===== src/rtl/mux_nch_scan.sv =====
// mux_nch_scan: N-channel registered multiplexer with manual select and
// round-robin scan modes. One clock of latency from select/data to output.
module mux_nch_scan #(
    parameter int WIDTH  = 8,
    parameter int NUM_CH = 8,
    parameter int SEL_W  = 3,
    parameter int DWELL  = 4
) (
    input  logic                    clk,
    input  logic                    rst_n,
    input  logic [NUM_CH*WIDTH-1:0] in_data,
    input  logic                    en,
    input  logic                    mode,
    input  logic [SEL_W-1:0]        sel_in,
    output logic [WIDTH-1:0]        out_data,
    output logic                    out_valid,
    output logic [SEL_W-1:0]        cur_sel,
    output logic                    scan_wrap,
    output logic                    sel_err
);

    localparam int               CNT_W    = (DWELL > 1) ? $clog2(DWELL) : 1;
    localparam logic [SEL_W:0]   NUM_CH_W = (SEL_W+1)'(NUM_CH);
    localparam logic [SEL_W-1:0] LAST_CH  = SEL_W'(NUM_CH - 1);
    localparam logic [SEL_W-1:0] ONE_SEL  = SEL_W'(1);
    localparam logic [CNT_W-1:0] LAST_CNT = CNT_W'(DWELL - 1);
    localparam logic [CNT_W-1:0] ONE_CNT  = CNT_W'(1);

    // Select width must cover the channels exactly; a mismatch is a config bug.
    if (SEL_W != $clog2(NUM_CH)) begin : g_bad_sel_w
        $error("mux_nch_scan: SEL_W must equal $clog2(NUM_CH)");
    end

    typedef enum logic [1:0] {
        S_IDLE   = 2'd0,
        S_MANUAL = 2'd1,
        S_SCAN   = 2'd2
    } state_t;

    state_t            state_q, state_d;
    logic [SEL_W-1:0]  sel_q, sel_d;
    logic [CNT_W-1:0]  cnt_q, cnt_d;
    logic [WIDTH-1:0]  data_q, data_d;
    logic              valid_q, valid_d;
    logic              wrap_q, wrap_d;
    logic              err_q, err_d;

    // Channels unpacked into a full 2**SEL_W table so any select value is a
    // legal index; unused slots (non-power-of-2 NUM_CH) read as zero.
    logic [WIDTH-1:0] ch_data [2**SEL_W];

    for (genvar k = 0; k < 2**SEL_W; k++) begin : g_ch
        if (k < NUM_CH) begin : g_used
            assign ch_data[k] = in_data[k*WIDTH +: WIDTH];
        end else begin : g_pad
            assign ch_data[k] = '0;
        end
    end

    // Next-state, select, dwell and output-register decode.
    always_comb begin
        state_d = state_q;
        sel_d   = sel_q;
        cnt_d   = cnt_q;
        data_d  = data_q;
        valid_d = 1'b0;
        wrap_d  = 1'b0;
        err_d   = 1'b0;
        if (en) begin
            valid_d = 1'b1;
            if (!mode) begin
                // Manual: out-of-range selects keep the current channel.
                state_d = S_MANUAL;
                cnt_d   = '0;
                if ({1'b0, sel_in} < NUM_CH_W) begin
                    sel_d = sel_in;
                end else begin
                    err_d = 1'b1;
                end
            end else begin
                state_d = S_SCAN;
                if (state_q != S_SCAN) begin
                    // Entering scan: full dwell on the channel already selected.
                    cnt_d = '0;
                end else if (cnt_q == LAST_CNT) begin
                    cnt_d = '0;
                    if (sel_q == LAST_CH) begin
                        sel_d  = '0;
                        wrap_d = 1'b1;
                    end else begin
                        sel_d = sel_q + ONE_SEL;
                    end
                end else begin
                    cnt_d = cnt_q + ONE_CNT;
                end
            end
            data_d = ch_data[sel_d];
        end
    end

    // State and output registers; en=0 holds everything but drops the flags.
    always_ff @(posedge clk or negedge rst_n) begin
        if (!rst_n) begin
            state_q <= S_IDLE;
            sel_q   <= '0;
            cnt_q   <= '0;
            data_q  <= '0;
            valid_q <= 1'b0;
            wrap_q  <= 1'b0;
            err_q   <= 1'b0;
        end else begin
            state_q <= state_d;
            sel_q   <= sel_d;
            cnt_q   <= cnt_d;
            data_q  <= data_d;
            valid_q <= valid_d;
            wrap_q  <= wrap_d;
            err_q   <= err_d;
        end
    end

    assign out_data  = data_q;
    assign out_valid = valid_q;
    assign cur_sel   = sel_q;
    assign scan_wrap = wrap_q;
    assign sel_err   = err_q;

endmodule


===== config.mk =====
export PLATFORM = asap7
export DESIGN_NAME = mux_nch_scan
export DESIGN_NICKNAME = d
export VERILOG_FILES = /design/src/rtl/mux_nch_scan.sv
export SDC_FILE = /design/constraint.sdc
export NUM_CORES = 1
export LEC_CHECK = 0
export ABC_AREA = 1
export BUFFER_PORTS_ARGS = -buffer_cell BUFx2_ASAP7_75t_R
export CORE_UTILIZATION = 45
export CORNER = BC
export DETAILED_ROUTE_END_ITERATION = 7
export PLACE_DENSITY = 0.73
export SYNTH_ARGS = -nofsm -noshare
export SYNTH_HDL_FRONTEND = slang
export SYNTH_SLANG_ARGS = --single-unit

===== constraint.sdc =====
# times in ps, capacitances in fF
create_clock -name clk -period 235 [get_ports clk]
set_input_delay 47 -clock clk [delete_from_list [all_inputs] [get_ports clk]]
set_output_delay 47 -clock clk [all_outputs]
set_load 5 [all_outputs]

==> summary.md, run 1 <==
| Metric | Value |
|---|---|
| Status | `completed` |
| Die outline width | `between 10 and 15 um` |
| Yosys top cell area share | `roughly 34%` |
| Vias in the first global route | `between 2000 and 2500` |
| CTS tree | `built` |
| Hold_buf cts | `0` |
| DP Area | `roughly 37 um^2` |
| Max-slew headroom | `73.4%` |
| Largest area contributor in the netlist | `OAI21x1` |
| Clk slew on worst S/H paths | `~22 ps` |
| DR pass1 iterations | `3` |
| Placeable Area | `approximately 63 um^2` |
| Via/cell ratio | `roughly 6.6` |
| Drt total wl | `approximately 690 um` |
| Setup Skew | `approximately 2.4 ps` |
| Final hold violations | `0` |
| Logic pwr share | `58.9%` |
| TNS Setup | `0 ps` |
| Most frequent cells after synthesis | `86 x OAI21x1, 41 x AOI21x1, 17 x BUFx2, 17 x DFFASRHQNx1, 15 x INVx1` |
| Largest net degree at the start of global routing | `34` |
| DIE HEIGHT | `about 10 um` |
| Worst Slack Setup Final | `slightly above 8 ps` |
| Initial Utilization | `46.8%` |
| Post-synthesis cell area | `around 30 um^2` |
| Crit path to | `out_data[1]` |
| Fraction of layout cells with a size suffix above 1 | `a little over a third` |
| Post-layout util | `around 59%` |
| Pwr per Cell Area | `between 10000 and 15000 nW/um^2` |
| Design area | `about 37 um^2` |
| F_max | `between 4000 and 5000 MHz` |
| Post-DP HPWL | `567 um` |
| Placement Setup Slack | `approximately 14 ps` |
| Antenna fix cells | `0` |
| Drt first-iter violations | `26` |
| Routed Antenna Nets | `0` |
| Tot GR Track Use | `8.72%` |
| Synthesized netlist cell count | `roughly 230` |
| Period utilisation layout | `96.5%` |
| # rows | `29` |
| Total of max-cap violations | `0` |
| Mapped Avg Cell Area | `0.127 um^2` |
| Post-synth cell types | `25` |
| Global route overflow | `0` |
| Sw Ratio | `around half` |
| GPL Wtd Cong | `just under 0.6` |
| Filler cell count | `a little under 400` |
| Finish-stage setup viols | `0` |
| Synth Warn # | `1` |
| Top-count cell post-synth | `OAI21x1` |
| RSZ-0062 raised after global routing | `no` |
| Layout area overhead | `26.7%` |
| Cells taking the most area after synthesis | `OAI21x1 34%, DFFASRHQNx1 22%, AOI21x1 16%` |
| Routed via count | `2491` |
| LEAKAGE | `18.3 nW` |
| Clock share of power | `13.3%` |
| Worst-Margin Slew | `around 85 ps` |
| Yosys reg bits | `17` |
| Worst hold path class | `in2async` |
| CTS H-tree lvls | `1` |
| NetSw | `0.209 mW` |
| Clk root buf | `BUFx2` |
| Crit. Startpoint | `state_q[0]` |
| CTS buffer count | `3` |
| First-pass GRT wire length | `between 1000 and 1500 um` |
| Clock sinks | `17` |
| Synth async-reset ratio | `100%` |
| Pins Over Slew Limit | `0` |
| Num ports | `85` |
| Worst setup SP type | `register` |
| Worst hold margin | `17.7 ps` |
| Reg2reg path depth | `7` |
| Primary FF master, synth | `DFFASRHQNx1` |
| R2R Path End | `out_data[1]` |
| Worst path arrival time | `246 ps` |
| Cts repair resizes | `0` |
| IO Port Bufs | `between 80 and 90` |
| Worst Path Max Fanout | `8` |
| WP data required | `approximately 250 ps` |
| Worst Setup End Kind | `register` |
| # DRC | `0` |
| Postcts setup bufs | `0` |
| Final Critical Period | `~230 ps` |
| Sequential share of power | `roughly 28%` |
| DIE AREA | `a little over 100 um^2` |
| DR WL/cell | `between 1.5 and 2 um` |
| Final nets | `between 300 and 400` |
| P_int | `around 0.22 mW` |
| Flop2flop setup slack | `between 8 and 9 ps` |
| CTS Buffer Depth | `2` |
| Post-synthesis sequential area ratio | `21.8%` |
| Worst Setup Path Type | `reg2reg` |
| Worst-skew pair later-pin latency | `about 33 ps` |
| Peak VDD IR | `0.00258 V` |
| R2r startpoint | `state_q[0]` |
==> how the worst min path moves through the flow <==
| stage | startpoint | end | slack, ps |
|---|---|---|---|
| finish | rst_n | out_data[1] | 18 |
| global route | rst_n | out_data[2] | 18 |
| CTS | rst_n | state_q[1] | 18 |
| detailed placement | cnt_q[1] | cnt_q[1] | 44 |
| global placement | cnt_q[1] | cnt_q[1] | 44 |
| floorplan | rst_n | cnt_q[0] | 30 |
==> power by group through the flow <==
stage	clock, mW	sequential [mW]	combinational [mW]
after CTS	0.0575	0.120	0.255
after global placement	0	0.122	0.253
after detailed placement	0	0.123	0.255
after global routing	0.0595	0.121	0.265
final	0.0572	0.120	0.254
after floorplan	0	0.120	0.197
==> per-stage QoR <==
step	cells	power (mW)
after floorplan	249	0.317
after global placement	376	0.376
after detailed placement	376	0.377
after CTS	380	0.433
after global routing	380	0.446
final	380	0.431
==> cell families (layout without fill, tap and decap cells) <==
group / count (synthesis) / after routing / synth area share [%]
AO/OA/AOI/OAI: 134 / 134 / 52.5
buffers and inverters: 44 / 117 / 10.4
flip-flops: 17 / 17 / 21.8
other: 2 / 18 / 0.296
AND/OR/NAND/NOR: 36 / 36 / 15.0
==> final cells by class <==
class                           count  area, um^2  area share, %
Clock buffer                        4       0.292          0.780
Tap cell                           58        1.69           4.52
Tie cell                           18       0.787           2.11
Multi-Input combinational cell    170        19.9           53.3
Timing Repair Buffer               92        7.19           19.2
Sequential cell                    17        6.44           17.2
Inverter                           21        1.06           2.85
==> layout by cell type (no fill, tap or decap) <==
| cell type | synthesis | layout |
|---|---|---|
| DFFASRHQNx1 | 17 | 17 |
| INVx4 | 1 | 1 |
| NAND2x2 | 1 | 1 |
| BUFx2 | 17 | 87 |
| OR4x1 | 1 | 1 |
| NAND2x1 | 11 | 11 |
| OR2x2 | 1 | 1 |
| INVx2 | 3 | 3 |
| NOR3x1 | 3 | 3 |
| AOI22x1 | 1 | 1 |
| AND2x2 | 5 | 5 |
| INVx1 | 15 | 15 |
| AO21x1 | 5 | 5 |
| BUFx3 | 2 | 3 |
| INVx3 | 2 | 2 |
| NOR2x2 | 2 | 2 |
| NOR2x1 | 2 | 2 |
| NAND3x1 | 9 | 9 |
| TIELOx1 | 1 | 1 |
| OAI21x1 | 86 | 86 |
| BUFx6f | 4 | 6 |
| NAND3x2 | 1 | 1 |
| TIEHIx1 | 1 | 17 |
| AOI21x1 | 41 | 41 |
| OA21x2 | 1 | 1 |
==> worst max-delay path, stage by stage, from the launching register on <==
cell	delay [ps]
DFFASRHQNx1	57
NAND2x1	27
NOR3x1	25
AOI21x1	16
OAI21x1	9
AOI21x1	38
OAI21x1	21
NAND3x1	16
==> flip-flops by register name (all words and copies together), names as in the netlist <==
signal     cells
cur_sel        3
out_data       8
state_q        2
cnt_q          2
out_valid      1
scan_wrap      1
==> metal layers <==
| metal | routed length, um | track usage, % |
|---|---|---|
| M3 | 314 | 16.0 |
| M6 | 0 | 0 |
| M4 | 66 | 2.47 |
| M7 | 0 | 0 |
| M2 | 250 | 19.9 |
| M5 | 56 | 4.44 |
(Power assumes the default switching activity.)
==> run 2: changes to the inputs <==
--- a/config.mk
+++ b/config.mk
@@ -7,10 +7,10 @@
 export LEC_CHECK = 0
 export ABC_AREA = 1
 export BUFFER_PORTS_ARGS = -buffer_cell BUFx2_ASAP7_75t_R
-export CORE_UTILIZATION = 45
+export CORE_UTILIZATION = 50
 export CORNER = BC
 export DETAILED_ROUTE_END_ITERATION = 7
-export PLACE_DENSITY = 0.73
+export PLACE_DENSITY = 0.8
 export SYNTH_ARGS = -nofsm -noshare
 export SYNTH_HDL_FRONTEND = slang
 export SYNTH_SLANG_ARGS = --single-unit
==> run 2 against run 1 <==
  * Sequential share of layout area is 0.13 points lower
  * Global-route usage is 1.0 points higher
  * Critical path depth stayed put
  * Die area is 8.1% lower
  * Total power is 0.60% higher
  * Non-clock buffer count is 4 higher
  * Register-to-register slack hardly changed
  * Via count is 1.8% higher
  * Flip-flop and latch count stayed put
  * Largest power group unchanged
  * Count of clock-buffer cells in the layout stayed put
  * Combinational power hardly changed
==> summary.md, run 2 (same netlist as run 1, synthesis figures left out) <==
| Metric | Value |
|---|---|
| Drt total wl | `about 690 um` |
| Overall power | `about 0.43 mW` |
| Placement Setup Slack | `between 15 and 20 ps` |
| Clock sinks | `17` |
| Postcts setup bufs | `0` |
| Clock share of power | `between 10% and 20%` |
| DR WL/cell | `~1.8 um` |
| # rows | `28` |
| Clk slew on worst S/H paths | `23 ps` |
| Worst hold path class | `in2async` |
| Vias in the first global route | `2424` |
| CTS tree | `built` |
| Logic pwr share | `59.1%` |
| M3 Wirelength | `314 um` |
| Reg2reg path depth | `7` |
| M2 Routed Length | `roughly 240 um` |
| TNS Setup | `0 ps` |
| Post-DP HPWL | `582 um` |
| GPL Wtd Cong | `around 0.55` |
| Finish-stage setup viols | `0` |
| Die outline width | `approximately 9.7 um` |
| WP data required | `approximately 250 ps` |
| Pwr per Cell Area | `roughly 12000 nW/um^2` |
| Placeable Area | `around 58 um^2` |
| Via/cell ratio | `approximately 6.6` |
| Largest net degree at the start of global routing | `34` |
| Worst-skew pair later-pin latency | `roughly 33 ps` |
| Clk root buf | `BUFx2` |
| Fraction of layout cells with a size suffix above 1 | `~36%` |
| Status | `completed` |
| LEAKAGE | `between 15 and 20 nW` |
| Worst Setup Path Type | `reg2reg` |
| Global route overflow | `0` |
| DIE HEIGHT | `9.68 um` |
| Total of max-cap violations | `0` |
| DR pass1 iterations | `4` |
| R2R Path End | `out_data[2]` |
| DIE AREA | `approximately 94 um^2` |
| First-pass GRT wire length | `between 1000 and 1500 um` |
| R2r startpoint | `state_q[0]` |
| CTS Buffer Depth | `2` |
| Antenna fix cells | `0` |
| Routed via count | `between 2000 and 3000` |
| Most frequent cells in the layout | `87 x BUFx2, 86 x OAI21x1, 41 x AOI21x1` |
| Cell at the slowest stage of the critical path | `DFFASRHQNx1` |
| Pins Over Slew Limit | `0` |
| IO Port Bufs | `83` |
| Design area | `around 38 um^2` |
| Final nets | `just under 400` |
| DP Area | `37.4 um^2` |
| Initial Utilization | `about half` |
| Max-slew headroom | `between 70 and 80%` |
| Layout area overhead | `27.7%` |
| Worst Setup End Kind | `register` |
| Num ports | `85` |
| Tot GR Track Use | `under 10%` |
| Worst setup SP type | `register` |
| Drt first-iter violations | `35` |
| Worst-Margin Slew | `between 80 and 90 ps` |
| NetSw | `about 0.21 mW` |
| Crit-path cells | `NAND2x1 > NOR3x1 > AOI21x1 > OAI21x1 > AOI21x1 > OAI21x1 > NAND3x1` |
| Routed Antenna Nets | `0` |
| Worst Path Max Fanout | `8` |
| Sequential share of power | `~28%` |
| # DRC | `0` |
| Crit path largest cell delay | `between 50 and 60 ps` |
| Post-layout util | `roughly two thirds` |
| Cts repair resizes | `0` |
| RSZ-0062 raised after global routing | `no` |
| Layout Cells excl Fill | `~380` |
| M4 routed WL | `slightly above 80 um` |
| F_max | `roughly 4400 MHz` |
| CTS buffer count | `3` |
| Hold_buf cts | `0` |
| Worst Slack Setup Final | `approximately 9.0 ps` |
| P_int | `around 0.22 mW` |
| CTS H-tree lvls | `1` |
| Worst hold margin | `~17 ps` |
| Sw Ratio | `around half` |
| Final hold violations | `0` |
| Max reg flops | `8` |
| Final Critical Period | `226 ps` |
| Commonest non-fill, non-tap cell in the layout | `BUFx2` |
| Period utilisation layout | `96.2%` |
| Peak VDD IR | `0.00233 V` |
| Post-Place Cells | `~380` |
| Worst path arrival time | `between 200 and 250 ps` |
| Setup Skew | `approximately 2.9 ps` |
| Flop2flop setup slack | `around 9.0 ps` |
[run 2: changes by cell type in the layout (fill, tap and decap cells not counted)]
| cell | previous run | this run |
|---|---|---|
| BUFx3 | 3 | 7 |
[run 2: how the worst max path moves through the flow]
stage	cells past startpoint	slack (ps)	to	start
3_5_place_dp	7	16	out_data[2]	state_q[0]
6_report	7	9	out_data[2]	state_q[0]
2_1_floorplan	10	23	out_data[3]	state_q[0]
4_1_cts	7	11	out_data[2]	state_q[0]
3_3_place_gp	7	22	out_data[3]	state_q[0]
5_1_grt	7	3	out_data[2]	state_q[0]
[run 2: layout make-up]
class / instances / area, um^2
timing repair buffer: 96 / 7.54
sequential: 17 / 6.44
fill: 314 / 19.9
tie: 18 / 0.787
multi-input combinational: 170 / 19.9
inverter: 21 / 1.06
clock buffer: 4 / 0.292
tap: 56 / 1.63
[run 2: critical path: cells and delay by family (launching register included)]
kind | cells | cell delay (ps)
AOI/OAI and AO/OA | 4 | 85
and+or+nand+nor | 3 | 67
DFF | 1 | 57
[run 2: power groups by stage]
stage / clock network [mW] / registers [mW] / logic (mW)
after floorplan: 0 / 0.120 / 0.197
after global placement: 0 / 0.123 / 0.255
after detailed placement: 0 / 0.123 / 0.257
after CTS: 0.0579 / 0.120 / 0.257
after global routing: 0.0604 / 0.121 / 0.267
final: 0.0576 / 0.120 / 0.256
[run 2: routing by layer]
metal / up-vias / share of wire, % / global-route usage, %
M7: - / 0 / 0
M6: 0 / 0 / 0
M5: 2 / 7.2 / 4.46
M4: 49 / 12 / 2.88
M3: 181 / 46 / 17.4
M2: 1335 / 35 / 23.1
M1: 969 / - / -
==> run 3: changes to the inputs <==
--- a/config.mk
+++ b/config.mk
@@ -11,6 +11,7 @@
 export CORNER = BC
 export DETAILED_ROUTE_END_ITERATION = 7
 export PLACE_DENSITY = 0.8
+export REMOVE_ABC_BUFFERS = 1
 export SYNTH_ARGS = -nofsm -noshare
 export SYNTH_HDL_FRONTEND = slang
 export SYNTH_SLANG_ARGS = --single-unit
==> run 3 against run 2 <==
  * Via count is 0.24% lower
  * Setup slack better by 11 ps
  * Flip-flop and latch count is the same
  * Register-to-register slack improved by 11 ps
  * Clock skew fell by 0.45 ps
  * Fmax up 5.2%
  * Wire length decreased by 3.8%
  * Non-clock buffer count increased by 4
  * Sequential share of layout area fell by 0.11 points
==> summary.md, run 3 (same netlist as run 1, synthesis figures left out) <==
| Metric | Value |
|---|---|
| Worst setup SP type | `register` |
| Status | `completed` |
| Drt first-iter violations | `25` |
| Clk root buf | `BUFx2` |
| Initial Utilization | `about half` |
| Routed Antenna Nets | `0` |
| Vias in the first global route | `roughly 2700` |
| Total of max-cap violations | `0` |
| RSZ-0062 raised after global routing | `no` |
| WP data required | `between 200 and 300 ps` |
| Overall power | `around 0.43 mW` |
| Worst-Margin Slew | `~91 ps` |
| Placement Setup Slack | `between 20 and 30 ps` |
| Final hold violations | `0` |
| Num ports | `between 80 and 90` |
| Clock sinks | `17` |
| CTS Buffer Depth | `2` |
| IO Port Bufs | `83` |
| Layout area overhead | `28.5%` |
| Max reg flops | `8` |
| Final nets | `roughly 400` |
| Peak VDD IR | `0.00291 V` |
| Final Critical Period | `~210 ps` |
| Worst-skew pair later-pin latency | `about 33 ps` |
| Worst Slack Setup Final | `around 20 ps` |
| GPL Wtd Cong | `~0.55` |
| Max-slew headroom | `71.7%` |
| Crit path largest cell delay | `around 56 ps` |
| Worst path arrival time | `around 240 ps` |
| Worst Path Max Fanout | `8` |
| Commonest non-fill, non-tap cell in the layout | `BUFx2` |
| Largest net degree at the start of global routing | `33` |
| Crit-path cells | `INVx2 > NAND2x1 > NOR3x1 > AOI21x1 > OAI21x1 > AOI21x1 > BUFx3 > OAI21x1 > NAND3x1` |
| Worst Setup Path Type | `reg2reg` |
| DR WL/cell | `around 1.7 um` |
| CTS H-tree lvls | `1` |
| DIE AREA | `93.7 um^2` |
| Via/cell ratio | `6.55` |
| # rows | `28` |
| Worst Setup End Kind | `register` |
| Cell at the slowest stage of the critical path | `DFFASRHQNx1` |
| Worst hold margin | `roughly 17 ps` |
| Placeable Area | `roughly 58 um^2` |
| Antenna fix cells | `0` |
| Routed via count | `about 2500` |
| # DRC | `0` |
| Post-DP HPWL | `between 500 and 600 um` |
| LEAKAGE | `18.7 nW` |
| Drt total wl | `664 um` |
| DIE HEIGHT | `slightly below 10 um` |
| Clk slew on worst S/H paths | `around 23 ps` |
| Cts repair resizes | `0` |
| F_max | `around 4700 MHz` |
| Fraction of layout cells with a size suffix above 1 | `roughly 37%` |
| Period utilisation layout | `between 90 and 100%` |
| CTS buffer count | `3` |
| First-pass GRT wire length | `approximately 1100 um` |
| Worst hold path class | `in2async` |
| DR pass1 iterations | `3` |
| Global route overflow | `0` |
| Pins Over Slew Limit | `0` |
| CTS tree | `built` |
| Finish-stage setup viols | `0` |
| Filler cell count | `between 300 and 400` |
| Hold_buf cts | `0` |
| Tot GR Track Use | `9.48%` |
| Die outline width | `between 9 and 10 um` |
| Setup Skew | `roughly 2.5 ps` |
| Pwr per Cell Area | `11500 nW/um^2` |
| Most frequent cells in the layout | `87 x BUFx2, 86 x OAI21x1, 41 x AOI21x1` |
| Postcts setup bufs | `0` |
## run 3: worst paths after layout
| path | start | to | slack (ps) | cells past startpoint |
|---|---|---|---|---|
| max | state_q[1] | out_data[0] | 20 | 9 |
| min | rst_n | out_data[1] | 17 | 1 |
| max reg2reg | state_q[1] | out_data[0] | 20 | 9 |
| min reg2reg | cnt_q[1] | cnt_q[1] | 46 | 1 |
| max in group asynchronous | rst_n | cur_sel[2] | 204 | 1 |
| min in group clk | en | out_valid | 19 | 1 |
## run 3: area by class of cell
| type | instances | area, um^2 | area share [%] |
|---|---|---|---|
| Sequential cell | 17 | 6.44 | 17.0 |
| Timing Repair Buffer | 100 | 7.77 | 20.5 |
| Tie cell | 18 | 0.787 | 2.08 |
| Inverter | 21 | 1.06 | 2.81 |
| Tap cell | 56 | 1.63 | 4.31 |
| Multi-Input combinational cell | 170 | 19.9 | 52.5 |
| Clock buffer | 4 | 0.292 | 0.769 |
## run 3: worst max-delay path, delay by kind of cell, from the launching register on
family | cells | cell delay (ps)
compound gates | 4 | 48
flops | 1 | 56
buf+inv | 2 | 35
simple gates | 3 | 56
## run 3: metal layers
| layer | global-route usage, % | up-vias | routed length, um |
|---|---|---|---|
| M1 | - | 977 | - |
| M2 | 19.7 | 1312 | 213 |
| M3 | 19.0 | 193 | 317 |
| M4 | 4.28 | 48 | 92 |
| M5 | 3.24 | 0 | 42 |
| M6 | 0 | 0 | 0 |
| M7 | 0 | - | 0 |
## run 3: metrics by stage
step                      area, um^2  setup TNS [ps]  utilization (%)  cells
final                           37.9               0             65.9    386
after global placement          37.6               0             65.3    382
after global routing            37.9               0             65.9    386
after detailed placement        37.6               0             65.3    382
after CTS                       37.9               0             65.9    386
after floorplan                 28.2            -234                -    226
## run 3: power by group
group / switching [mW] / leakage, nW / total, mW / internal (mW)
registers: 0.0149 / 1.89 / 0.122 / 0.107
logic: 0.159 / 16.6 / 0.255 / 0.0957
clock network: 0.0356 / 0.174 / 0.0584 / 0.0228
total: 0.210 / 18.7 / 0.435 / 0.225
